===== src/rtl/ysyx_23060136_DEFINES.sv =====
// ============================================================================
// ysyx_23060136_DEFINES: shared types for the pipeline controller.
// Rev 1.0
// ============================================================================
`default_nettype none

package ysyx_23060136_DEFINES;

  typedef enum logic [1:0] {
    RUN        = 2'd0,
    REDIR_WAIT = 2'd1,
    HALT       = 2'd2
  } ysyx_23060136_pipe_state_t;

  // Anything other than HALT still accepts redirects and counts events.
  function automatic logic pipe_state_live(input ysyx_23060136_pipe_state_t st);
    return st != HALT;
  endfunction

endpackage

`default_nettype wire


===== src/rtl/ysyx_23060136_perf_cnt.sv =====
// ============================================================================
// ysyx_23060136_perf_cnt: wrapping event counter with enable, async reset.
// Rev 1.0
// ============================================================================
`default_nettype none

module ysyx_23060136_perf_cnt #(
  parameter int W = 32
) (
  input  logic         clk,
  input  logic         rst,
  input  logic         en_i,
  output logic [W-1:0] cnt_o
);

  logic [W-1:0] cnt_q;
  logic [W-1:0] cnt_d;

  always_comb begin
    cnt_d = cnt_q;
    if (en_i) cnt_d = cnt_q + W'(1);
  end

  always_ff @(posedge clk or posedge rst) begin
    if (rst) cnt_q <= '0;
    else     cnt_q <= cnt_d;
  end

  assign cnt_o = cnt_q;

endmodule

`default_nettype wire


===== src/rtl/ysyx_23060136_pipe_ctrl.sv =====
// ============================================================================
// ysyx_23060136_pipe_ctrl: stall/flush arbitration, redirect FSM, perf counters.
// Rev 1.0
// ============================================================================
`default_nettype none

module ysyx_23060136_pipe_ctrl
  import ysyx_23060136_DEFINES::*;
#(
  parameter int CNT_W = 32
) (
  input  logic             clk,
  input  logic             rst,
  input  logic             IF_i_valid,
  input  logic             EX_i_busy,
  input  logic             EX_i_redirect,
  input  logic             ID_i_load_use,
  input  logic             ME_i_busy,
  input  logic             WB_i_system_halt,
  output logic             FORWARD_stallIF,
  output logic             FORWARD_stallID,
  output logic             FORWARD_stallEX,
  output logic             FORWARD_stallME,
  output logic             FORWARD_stallWB,
  output logic             FORWARD_flushIF,
  output logic             FORWARD_flushID,
  output logic             FORWARD_flushEX,
  output logic             FORWARD_flushME,
  output logic [CNT_W-1:0] PERF_o_stall_cnt,
  output logic [CNT_W-1:0] PERF_o_redirect_cnt
);

  ysyx_23060136_pipe_state_t state_q;

  logic w_back_busy;
  logic w_ex_busy;
  logic w_load_use;
  logic w_redirect;
  logic w_redir_acc;
  logic w_stall_en;

  // A busy MEM or EX stage masks the younger hazard sources entirely.
  assign w_back_busy = ME_i_busy | EX_i_busy;
  assign w_ex_busy   = EX_i_busy & ~ME_i_busy;
  assign w_load_use  = ID_i_load_use & ~w_back_busy;
  assign w_redirect  = EX_i_redirect & ~w_back_busy;
  assign w_redir_acc = w_redirect & pipe_state_live(state_q);

  always_comb begin
    FORWARD_stallIF = 1'b0;
    FORWARD_stallID = 1'b0;
    FORWARD_stallEX = 1'b0;
    FORWARD_stallME = 1'b0;
    FORWARD_stallWB = 1'b0;
    FORWARD_flushIF = 1'b0;
    FORWARD_flushID = 1'b0;
    FORWARD_flushEX = 1'b0;
    FORWARD_flushME = 1'b0;
    if (rst) begin
      FORWARD_flushIF = 1'b1;
      FORWARD_flushID = 1'b1;
      FORWARD_flushEX = 1'b1;
      FORWARD_flushME = 1'b1;
    end else if (state_q == HALT) begin
      FORWARD_stallIF = 1'b1;
      FORWARD_stallID = 1'b1;
      FORWARD_stallEX = 1'b1;
      FORWARD_stallME = 1'b1;
      FORWARD_stallWB = 1'b1;
    end else begin
      if (ME_i_busy) begin
        FORWARD_stallIF = 1'b1;
        FORWARD_stallID = 1'b1;
        FORWARD_stallEX = 1'b1;
        FORWARD_stallME = 1'b1;
        FORWARD_flushME = 1'b1;
      end
      if (w_ex_busy) begin
        FORWARD_stallIF = 1'b1;
        FORWARD_stallID = 1'b1;
        FORWARD_stallEX = 1'b1;
        FORWARD_flushEX = 1'b1;
      end
      if (w_load_use) begin
        FORWARD_stallIF = 1'b1;
        FORWARD_stallID = 1'b1;
        FORWARD_flushID = 1'b1;
      end
      // Redirect kills the ID instruction even if load-use wanted to hold it.
      if (w_redirect) begin
        FORWARD_flushIF = 1'b1;
        FORWARD_flushID = 1'b1;
        FORWARD_stallID = 1'b0;
      end
      if (~IF_i_valid & ~w_back_busy & ~w_load_use) begin
        FORWARD_stallIF = 1'b1;
        FORWARD_flushIF = 1'b1;
      end
      if (state_q == REDIR_WAIT) begin
        FORWARD_stallIF = 1'b0;
        FORWARD_flushIF = 1'b1;
      end
    end
  end

  always_ff @(posedge clk or posedge rst) begin
    if (rst) begin
      state_q <= RUN;
    end else begin
      case (state_q)
        RUN: begin
          if (WB_i_system_halt)                state_q <= HALT;
          else if (w_redir_acc & ~IF_i_valid)  state_q <= REDIR_WAIT;
        end
        REDIR_WAIT: begin
          if (WB_i_system_halt)                state_q <= HALT;
          else if (w_redir_acc)                state_q <= REDIR_WAIT;
          else if (IF_i_valid)                 state_q <= RUN;
        end
        HALT:    state_q <= HALT;
        default: state_q <= RUN;
      endcase
    end
  end

  assign w_stall_en = FORWARD_stallIF & pipe_state_live(state_q);

  ysyx_23060136_perf_cnt #(.W(CNT_W)) u_stall_cnt (
    .clk   (clk),
    .rst   (rst),
    .en_i  (w_stall_en),
    .cnt_o (PERF_o_stall_cnt)
  );

  ysyx_23060136_perf_cnt #(.W(CNT_W)) u_redirect_cnt (
    .clk   (clk),
    .rst   (rst),
    .en_i  (w_redir_acc),
    .cnt_o (PERF_o_redirect_cnt)
  );

endmodule

`default_nettype wire


===== config.mk =====
export PLATFORM = ihp-sg13g2
export DESIGN_NAME = ysyx_23060136_pipe_ctrl
export DESIGN_NICKNAME = d
export VERILOG_FILES = /design/src/rtl/ysyx_23060136_DEFINES.sv /design/src/rtl/ysyx_23060136_perf_cnt.sv /design/src/rtl/ysyx_23060136_pipe_ctrl.sv
export SDC_FILE = /design/constraint.sdc
export NUM_CORES = 1
export LEC_CHECK = 0
export ABC_AREA = 1
export BUFFER_PORTS_ARGS = -buffer_cell sg13g2_buf_4
export CAP_MARGIN = 10
export CORE_ASPECT_RATIO = 0.6
export CORE_UTILIZATION = 50
export DETAILED_ROUTE_END_ITERATION = 7
export GPL_ROUTABILITY_DRIVEN = 0
export PLACE_DENSITY = 0.84
export SLEW_MARGIN = 25
export SYNTH_ARGS = -nofsm -noshare
export SYNTH_HDL_FRONTEND = slang
export SYNTH_SLANG_ARGS = --single-unit

===== constraint.sdc =====
create_clock -name clk -period 2.4 [get_ports clk]
set_input_delay 0.48 -clock clk [delete_from_list [all_inputs] [get_ports clk]]
set_output_delay 0.48 -clock clk [all_outputs]
set_load 0.005 [all_outputs]

==> flow_metrics.py, run 1 <==
metrics = {
    "worst_setup_path": {
        "setup.worst_path.end_class": "flop",
        "reg2reg_depth": 10,
        "path_delay_family": "simple AND/OR/NAND/NOR gates",
        "required_ns": 2.61,
        "regToRegEndpoint": "u_stall_cnt.cnt_o[31]$_DFFE_PP0P_",
        "crit_path_end": "u_redirect_cnt.cnt_o[31]$_DFFE_PP0P_",
        "cpMaxStageDelayCell": "nand3_1",
        "criticalPathCategory": "in2reg",
        "cp_data_arrival_time_ns": 1.88,
        "r2r-start": "state_q[0]$_DFFE_PP0P_",
        "critPathMaxFanout": 6,
        "crit_cells": 10,
        "cp-start-kind": "primary input",
        "r2r_slack_ns": 0.77,
        "crit_path_frequent_cell": "nand3_1",
        "cp_cell_sequence": "buf_4 -> nor2_2 -> nand2_1 -> nor2_2 -> nand3_1 -> nor2_1 -> nand3_1 -> nor3_2 -> nand3_1 -> xnor2_1",
        "worst_path_largest_cell_delay_ns": 0.21,
        "path_buf_inv": 1,
        "startpoint": "ME_i_busy",
    },
    "grt": {
        "grtUsageTotal_pct": 6.91,
        "grt_first_pass_wirelength_um": 15500,
        "grt_pass1_vias": 2427,
        "overflow": 0,
        "antenna_found_initial": 0,
        "grt_max_degree": 17,
    },
    "floorplanning": {
        "initial_utilization_pct": 53.5,
        "num_tap_cells": 0,
        "die_area_um2": 19600,
        "die_h_um": 116,
        "num_io_pins": 81,
        "core_area_um2": 10100,
        "rows": 20,
        "die_w_um": 169,
    },
    "detailed_routing": {
        "wl_metal3_um": 4750,
        "routed-wl-metal4_um": 54,
        "routed_wl_um": 9590,
        "vias": 2274,
        "drt_iter0_drc": 78,
        "highest-signal-layer": "Metal4",
        "drtPass1Iterations": 4,
        "drcViolationCount": 0,
        "wirelength_metal2_um": 4790,
        "viasPerCell": 5.39,
        "wl_per_cell_um": 22.7,
        "drtAntennaViolNets": 0,
    },
    "synthesis": {
        "ys_ff_latch": 66,
        "synthDominantCellAreaShare_pct": 59.7,
        "synth_area_leaders": "dfrbpq_1 60%, xnor2_1 7.2%, nand2_1 4.6%",
        "ys_seq_area_share_pct": 59.7,
        "synthCells": 300,
        "ys_types": 23,
        "yosysWarnings": 1,
        "synth_nets": 308,
        "synth_top_area_cell": "dfrbpq_1",
        "syn_area_per_cell_um2": 18.0,
        "synth.cell_area_um2": 5410,
    },
    "sta": {
        "max_freq_ghz": 0.600,
        "hold_violations": 0,
        "fin_crit_ns": 1.67,
        "fin_crit_sh_pct": 69.5,
        "setup_ws_ns": 0.733,
        "rsz0062_at_grt": "false",
        "finalClockSkew_ns": 0.00327,
        "max_slew.worst_pin.slew_ns": 0.318,
        "drv_fanout": 1,
        "slew_violations": 0,
        "setup_viol": 0,
        "tns_ns": 0,
        "max_slew_margin_pct": 87.3,
    },
    "clock_tree": {
        "cts_tree": "built",
        "cts.repair.resized": 0,
        "cts_setup_buffers": 0,
        "ctsHoldBuffers": 0,
        "htreeDepth": 4,
        "clkTransAtPathRegs_ns": 0.03,
        "clockBufferDepth": 2,
        "clkSinkCount": 66,
        "clkLatencyLatePin_ns": 0.33,
        "root_buffer": "buf_4",
        "cts_buffers": 17,
    },
    "final_layout": {
        "nets": 418,
        "mostFrequentLayoutCell": "buf_4",
        "diodes": 0,
        "final_cell_mix": "81 x buf_4, 66 x dfrbpq_1, 53 x inv_1",
        "drive_gt1_share_pct": 25.1,
        "synthToLayoutAreaGrowth_pct": 31.4,
    },
    "run": {
        "maxCapViolCount": 0,
    },
    "placed_design": {
        "portBuffers": 80,
        "dp_slack_ns": 0.392,
        "place_hpwl_um": 7640,
    },
    "min_path": {
        "min_path_type": "reg2reg",
        "hold_path_depth": 1,
    },
    "power": {
        "ir_drop_mv": 2.72,
        "p_leak_nw": 243,
        "powerDensity_nw_per_um2": 330,
    },
    "run_status": {
        "outcome": "finished, violations left",
        "failed_checks": "fanout limit",
    },
}
[cell type report]
| type | count | area, um2 |
|---|---|---|
| Multi-Input combinational cell | 193 | 1940 |
| Clock buffer | 17 | 392 |
| Fill cell | 456 | 3010 |
| Inverter | 40 | 223 |
| Timing Repair Buffer | 92 | 1250 |
| Sequential cell | 66 | 3230 |
| Clock inverter | 14 | 76.2 |
[cell usage after synthesis, drive strengths merged]
cell    instances
nand2          36
inv            40
nand3          16
a21oi          23
xnor2          27
a21o            2
a22oi           1
nor2           29
nor2b          12
nand4           7
and2            5
nor4            1
and3            2
dfrbpq         66
nor3            9
o21ai           4
buf             1
nand2b          3
xor2           16
[metal layers]
metal / GRT usage (%) / vias up
Metal1: - / 1246
Metal2: 15.8 / 1018
Metal3: 12.1 / 10
Metal4: 0 / 0
Metal5: 0 / -
[worst min path at each step]
| stage | slack [ns] | startpoint | end |
|---|---|---|---|
| finish | 0.30 | u_stall_cnt.cnt_o[13]$_DFFE_PP0P_ | u_stall_cnt.cnt_o[13]$_DFFE_PP0P_ |
| global route | 0.31 | u_redirect_cnt.cnt_o[31]$_DFFE_PP0P_ | u_redirect_cnt.cnt_o[31]$_DFFE_PP0P_ |
| CTS | 0.30 | u_redirect_cnt.cnt_o[2]$_DFFE_PP0P_ | u_redirect_cnt.cnt_o[2]$_DFFE_PP0P_ |
| detailed placement | 0.29 | u_redirect_cnt.cnt_o[16]$_DFFE_PP0P_ | u_redirect_cnt.cnt_o[16]$_DFFE_PP0P_ |
| global placement | 0.27 | u_redirect_cnt.cnt_o[31]$_DFFE_PP0P_ | u_redirect_cnt.cnt_o[31]$_DFFE_PP0P_ |
| floorplan | 0.27 | u_redirect_cnt.cnt_o[31]$_DFFE_PP0P_ | u_redirect_cnt.cnt_o[31]$_DFFE_PP0P_ |
[flip-flops by register name, summed over array words and instances (netlist names)]
signal / flops
state_q: 2
u_stall_cnt.cnt_o: 32
u_redirect_cnt.cnt_o: 32
[cells by family after synthesis]
group                     count (synthesis)  synth area share [%]
buffers and inverters                    41                  4.39
AOI/OAI and AO/OA                        30                  5.20
and+or+nand+nor                         120                  19.1
xor gates and xnor gates                 43                  11.5
DFF                                      66                  59.7
[where the power goes]
group          internal, mW  total (mW)  switching [mW]
combinational        0.0204      0.0466          0.0261
sequential             1.47        1.47        0.000979
clock                 0.519       0.835           0.315
total                  2.01        2.35           0.343
[metrics by stage]
step	power [mW]	cells	util [%]	instance area, um2	hold WS, ns
after floorplan	1.50	300	-	5410	0.268
after global placement	1.53	391	65.6	6650	0.274
after detailed placement	1.53	391	65.6	6650	0.290
after CTS	2.36	422	70.3	7110	0.301
after global routing	2.42	422	70.3	7110	0.306
final	2.35	422	70.3	7110	0.296
[worst reg2reg max path, stage by stage (launching register included)]
cell and delay [ns]:
dfrbpq_1 0.21, inv_4 0.04, nand2_2 0.10, nand3_1 0.08, nand3_1 0.14, nor3_2 0.26, nand4_1 0.35, nor2_1 0.15
nand3_1 0.10, nand2_1 0.05, nand2_1 0.04
Power figures use the tool's default switching activity.
==> run 2: changes to the inputs <==
Settings changed: ABC_AREA 1 to 0, CORE_UTILIZATION 50 to 48.
Clock period 2.4 ns to 1.5 ns, I/O delays scaled along.
==> run 2 against run 1 <==
Net effect:
- the run still ends with fanout limit unresolved
- clock power rose by 59%
- wire length rose by 6.5%
- non-clock buffer count rose by 14
- design area rose by 2.8%
- die area rose by 4.5%
- sequential share of layout area fell by 1.2 points
- combinational power rose to 7.3 times the previous value
==> flow_metrics.py, run 2 <==
metrics = {
    "synthesis": {
        "synth_ff_type": "dfrbpq_1",
        "ys_seq_area_share_pct": 58.7,
        "syn_area_per_cell_um2": 19.7,
        "synth.cell_area_um2": 5510,
        "ys_ff_latch": 66,
        "synth_most_common_cell": "dfrbpq_1",
        "synthCells": 279,
        "synth_nets": 287,
        "synthTopCellsByCount": "66 x dfrbpq_1, 49 x xnor2_1, 28 x nand2_1",
        "ys_types": 27,
        "synth_top_area_cell": "dfrbpq_1",
        "synthDominantCellAreaShare_pct": 58.7,
        "synth_area_leaders": "dfrbpq_1 59%, xnor2_1 13%, xor2_1 4.0%",
        "yosysWarnings": 1,
    },
    "power": {
        "swShare_pct": 17.2,
        "p_leak_nw": 281,
        "powerDensity_nw_per_um2": 578,
        "clock_power_share_pct": 31.5,
        "ir_drop_mv": 8.39,
        "internal_power_mw": 3.50,
        "p_seq_share_pct": 60.4,
        "switchingPower_mw": 0.729,
        "combinationalPowerShare_pct": 8.1,
        "p_total_mw": 4.23,
    },
    "floorplanning": {
        "die_w_um": 173,
        "rows": 21,
        "initial_utilization_pct": 50.4,
        "num_io_pins": 81,
        "num_tap_cells": 0,
        "die_h_um": 118,
        "core_area_um2": 10900,
        "die_area_um2": 20400,
    },
    "clock_tree": {
        "cts_buffers": 17,
        "clkSinkCount": 66,
        "clkTransAtPathRegs_ns": 0.03,
        "clkLatencyLatePin_ns": 0.33,
        "htreeDepth": 4,
        "cts_tree": "built",
        "clockBufferDepth": 2,
        "root_buffer": "buf_4",
        "ctsHoldBuffers": 0,
    },
    "grt": {
        "grtUsageTotal_pct": 6.94,
        "grt_pass1_vias": 2545,
        "overflow": 0,
        "grt_max_degree": 17,
        "antenna_found_initial": 0,
        "grt_first_pass_wirelength_um": 16400,
    },
    "sta": {
        "fin_crit_sh_pct": 91.8,
        "max_slew_margin_pct": 88.4,
        "rsz0062_at_grt": "false",
        "finalClockSkew_ns": 0.00497,
        "slew_violations": 0,
        "setup_viol": 0,
        "fin_crit_ns": 1.38,
        "drv_fanout": 1,
        "hold_violations": 0,
        "setup_ws_ns": 0.123,
        "holdWs_ns": 0.101,
        "max_freq_ghz": 0.726,
        "tns_ns": 0,
        "max_slew.worst_pin.slew_ns": 0.290,
    },
    "placed_design": {
        "place_area_um2": 6800,
        "portBuffers": 80,
        "placedCellCount": 376,
        "dp_slack_ns": 0.0339,
        "place_hpwl_um": 7940,
    },
    "worst_setup_path": {
        "setup.worst_path.end_class": "output pin",
        "cp_data_arrival_time_ns": 1.08,
        "cpMaxStageDelayCell": "dfrbpq_1",
        "cp-start-kind": "flop",
        "criticalPathCategory": "reg2out",
        "critPathMaxFanout": 7,
        "startpoint": "state_q[1]$_DFFE_PP0P_",
        "r2r-start": "u_redirect_cnt.cnt_o[6]$_DFFE_PP0P_",
        "cp_cell_sequence": "buf_2 -> nand2_2 -> a21oi_2 -> a21o_1 -> buf_4",
        "worst_path_largest_cell_delay_ns": 0.20,
        "required_ns": 1.20,
    },
    "final_layout": {
        "synthToLayoutAreaGrowth_pct": 32.7,
        "final_cell_mix": "81 x buf_4, 66 x dfrbpq_1, 49 x xnor2_1",
        "nets": 406,
        "drive_gt1_share_pct": 27.6,
        "diodes": 0,
        "fin_cells": 410,
        "mostFrequentLayoutCell": "buf_4",
        "final_core_util_pct": 66.9,
        "finalInstanceArea_um2": 7310,
    },
    "detailed_routing": {
        "drtAntennaViolNets": 0,
        "drt_iter0_drc": 86,
        "routed_wl_um": 10200,
        "drcViolationCount": 0,
        "drtPass1Iterations": 4,
        "routed-wl-metal4_um": 126,
        "vias": 2364,
        "wl_per_cell_um": 24.9,
        "wl_metal3_um": 4850,
        "wirelength_metal2_um": 5240,
        "viasPerCell": 5.77,
    },
    "min_path": {
        "hold_start": "WB_i_system_halt",
        "min_path_type": "in2reg",
    },
    "run_status": {
        "failed_checks": "fanout limit",
        "outcome": "finished, violations left",
    },
    "run": {
        "maxCapViolCount": 0,
    },
}
run 2: cell types whose count changed after synthesis, sizes merged, moves of 2 or more:
cell / before / now
nor2b: 12 / 3
xnor2: 27 / 49
and4: 0 / 3
inv: 40 / 13
nand2: 36 / 28
nand4: 7 / 16
nor4: 1 / 6
nor2: 29 / 18
a21oi: 23 / 5
buf: 1 / 6
nand2b: 3 / 1
nand3: 16 / 22
a21o: 2 / 4
run 2: per-layer routing:
layer | global-route usage (%) | part of all wire [%] | vias up
Metal1 | - | - | 1246
Metal2 | 16.5 | 51 | 1071
Metal3 | 11.8 | 47 | 45
Metal4 | 0 | 1.2 | 2
Metal5 | 0 | 0.039 | -
run 2: critical path: cells and delay by family, from the launching register on:
family | cells | cell delay [ns]
compound gates | 2 | 0.22
buf+inv | 2 | 0.22
flops | 1 | 0.20
simple gates | 1 | 0.11
run 2: cells by family (layout without fill, tap and decap cells):
kind of cell / Yosys count / in the layout / share of synthesized area (%)
buf+inv: 19 / 150 / 2.50
xor+xnor: 64 / 64 / 16.9
flops: 66 / 66 / 58.7
compound gates: 13 / 13 / 2.40
simple gates: 117 / 117 / 19.5
run 2: path summary, 6_finish.rpt:
check	to	slack, ns	cells after the start
max	FORWARD_stallID	0.12	5
min	state_q[0]$_DFFE_PP0P_	0.10	2
max reg2reg	u_redirect_cnt.cnt_o[31]$_DFFE_PP0P_	0.14	6
min reg2reg	u_stall_cnt.cnt_o[31]$_DFFE_PP0P_	0.28	1
max in group asynchronous	u_stall_cnt.cnt_o[18]$_DFFE_PP0P_	0.69	5
min in group asynchronous	u_redirect_cnt.cnt_o[3]$_DFFE_PP0P_	0.42	3
run 2: layout make-up:
cell class | instances | area [um2]
Clock buffer | 17 | 392
Clock inverter | 14 | 76.2
Fill cell | 521 | 3620
Inverter | 13 | 72.6
Multi-Input combinational cell | 194 | 2160
Sequential cell | 66 | 3230
Timing Repair Buffer | 106 | 1380
run 2: power groups by stage:
stage          sequential [mW]  combinational, mW  clock, mW
2_1_floorplan             2.56              0.170          0
3_3_place_gp              2.57              0.330          0
3_5_place_dp              2.58              0.337          0
4_1_cts                   2.55              0.343       1.36
5_1_grt                   2.57              0.375       1.44
6_report                  2.55              0.342       1.33
run 2: repair_timing:
item	CTS	global route
setup buffers	0	3
setup endpoints to repair	1	5
cloned	0	0
resized for setup	1	3
pin swaps	0	1
==> run 3: changes to the inputs <==
--- a/constraint.sdc
+++ b/constraint.sdc
@@ -3,2 +3,2 @@
 set_output_delay 0.3 -clock clk [all_outputs]
-set_load 0.005 [all_outputs]
+set_load 0.05 [all_outputs]
==> run 3 against run 2 <==
Net effect:
- wire length shrank 3.1%
- clock power is essentially flat
- the flow still finishes with violations (fanout limit)
- critical endpoint is now FORWARD_stallIF
- largest cell class unchanged
- combinational power grew 57%
- register-to-register slack lost 0.03 ns
==> flow_metrics.py, run 3 (same netlist as run 2, synthesis figures left out) <==
metrics = {
    "run_status": {
        "outcome": "finished, violations left",
        "failed_checks": "fanout limit",
    },
    "detailed_routing": {
        "vias": 2317,
        "viasPerCell": 5.64,
        "drcViolationCount": 0,
        "wl_per_cell_um": 24.1,
        "drtAntennaViolNets": 0,
        "routed_wl_um": 9900,
        "drtPass1Iterations": 4,
        "drt_iter0_drc": 100,
    },
    "worst_setup_path": {
        "critPathMaxFanout": 5,
        "setup.worst_path.end_class": "output pin",
        "criticalPathCategory": "in2out",
        "r2r-start": "u_redirect_cnt.cnt_o[3]$_DFFE_PP0P_",
        "crit_path_end": "FORWARD_stallIF",
        "cp-start-kind": "primary input",
        "required_ns": 1.20,
        "regToRegEndpoint": "u_redirect_cnt.cnt_o[30]$_DFFE_PP0P_",
        "r2r_slack_ns": 0.11,
        "cp_data_arrival_time_ns": 1.10,
        "startpoint": "ME_i_busy",
        "reg2reg_depth": 6,
    },
    "min_path": {
        "min_path_type": "in2reg",
    },
    "final_layout": {
        "final_cell_mix": "82 x buf_4, 66 x dfrbpq_1, 49 x xnor2_1",
        "fillers": 537,
        "multi_input_comb_area_um2": 2160,
        "diodes": 0,
        "nets": 407,
        "synthToLayoutAreaGrowth_pct": 33.3,
        "finalInstanceArea_um2": 7340,
        "area.sequential_um2": 3230,
        "drive_gt1_share_pct": 27.7,
        "final_core_util_pct": 67.2,
        "fin_cells": 411,
        "mostFrequentLayoutCell": "buf_4",
    },
    "sta": {
        "rsz0062_at_grt": "false",
        "fin_crit_sh_pct": 93.1,
        "tns_ns": 0,
        "max_slew.worst_pin.slew_ns": 0.313,
        "drv_fanout": 1,
        "slew_violations": 0,
        "finalClockSkew_ns": 0.00371,
        "hold_violations": 0,
        "holdWs_ns": 0.106,
        "setup_viol": 0,
        "fin_crit_ns": 1.40,
        "setup_ws_ns": 0.103,
        "max_freq_ghz": 0.716,
        "max_slew_margin_pct": 87.5,
    },
    "power": {
        "ir_drop_mv": 16.2,
        "p_leak_nw": 276,
        "powerDensity_nw_per_um2": 601,
        "p_total_mw": 4.42,
    },
    "placed_design": {
        "dp_slack_ns": 0.0507,
        "portBuffers": 80,
        "place_area_um2": 6830,
        "placedCellCount": 377,
        "place_hpwl_um": 7890,
    },
    "clock_tree": {
        "clkLatencyLatePin_ns": 0.33,
        "cts_buffers": 17,
        "clkSinkCount": 66,
        "htreeDepth": 4,
        "clockBufferDepth": 2,
        "clkTransAtPathRegs_ns": 0.03,
        "root_buffer": "buf_4",
        "cts_tree": "built",
    },
    "grt": {
        "grt_pass1_vias": 2522,
        "grtUsageTotal_pct": 7.01,
        "overflow": 0,
        "grt_first_pass_wirelength_um": 16300,
        "antenna_found_initial": 0,
        "grt_max_degree": 17,
    },
    "floorplanning": {
        "initial_utilization_pct": 50.4,
        "num_io_pins": 81,
        "die_area_um2": 20400,
        "rows": 21,
        "core_area_um2": 10900,
        "num_tap_cells": 0,
        "die_w_um": 173,
        "die_h_um": 118,
    },
    "run": {
        "maxCapViolCount": 0,
    },
}
## run 3: cell types whose count changed in the layout (fill, tap and decap cells not counted)
cell and change:
buf_2 -2, a21oi_2 +1, buf_8 +1, buf_1 +1
buf_4 +1, a21oi_1 -1
## run 3: critical path, cell delays in order
cell     delay (ns)
buf_4          0.06
nor2_1         0.20
nand2_1        0.20
o21ai_1        0.13
a21oi_1        0.08
buf_4          0.12
## run 3: area by class of cell
cell class	count	area share, %
clock buffer	17	5.34
inverter	13	0.988
timing repair buffer	107	19.2
sequential	66	44.0
multi-input combinational	194	29.4
clock inverter	14	1.04
## run 3: routing by layer
| metal | wire length (um) | track usage (%) | up-vias |
|---|---|---|---|
| Metal1 | - | - | 1248 |
| Metal2 | 5090 | 16.8 | 1057 |
| Metal3 | 4760 | 11.9 | 12 |
| Metal4 | 58 | 0 | 0 |
| Metal5 | 0 | 0 | - |
## run 3: timing repair
action / in CTS / in global routing
hold buffers: 0 / 0
resized for setup: 2 / 2
setup buffers: 0 / 3
setup endpoints to repair: 3 / 9
pin swaps: 0 / 2
## run 3: power by group
part           switching (mW)  total [mW]  internal (mW)
Clock                   0.500        1.33          0.830
Combinational           0.335       0.537          0.202
Sequential             0.0683        2.55           2.48
Total                   0.904        4.42           3.51
## run 3: worst min path at each step
stage	from	to	cells past startpoint
after floorplan	state_q[1]$_DFFE_PP0P_	state_q[0]$_DFFE_PP0P_	2
after global placement	u_stall_cnt.cnt_o[31]$_DFFE_PP0P_	u_stall_cnt.cnt_o[31]$_DFFE_PP0P_	1
after detailed placement	u_redirect_cnt.cnt_o[31]$_DFFE_PP0P_	u_redirect_cnt.cnt_o[31]$_DFFE_PP0P_	1
after CTS	WB_i_system_halt	state_q[0]$_DFFE_PP0P_	2
after global routing	WB_i_system_halt	state_q[0]$_DFFE_PP0P_	2
final	WB_i_system_halt	state_q[0]$_DFFE_PP0P_	2
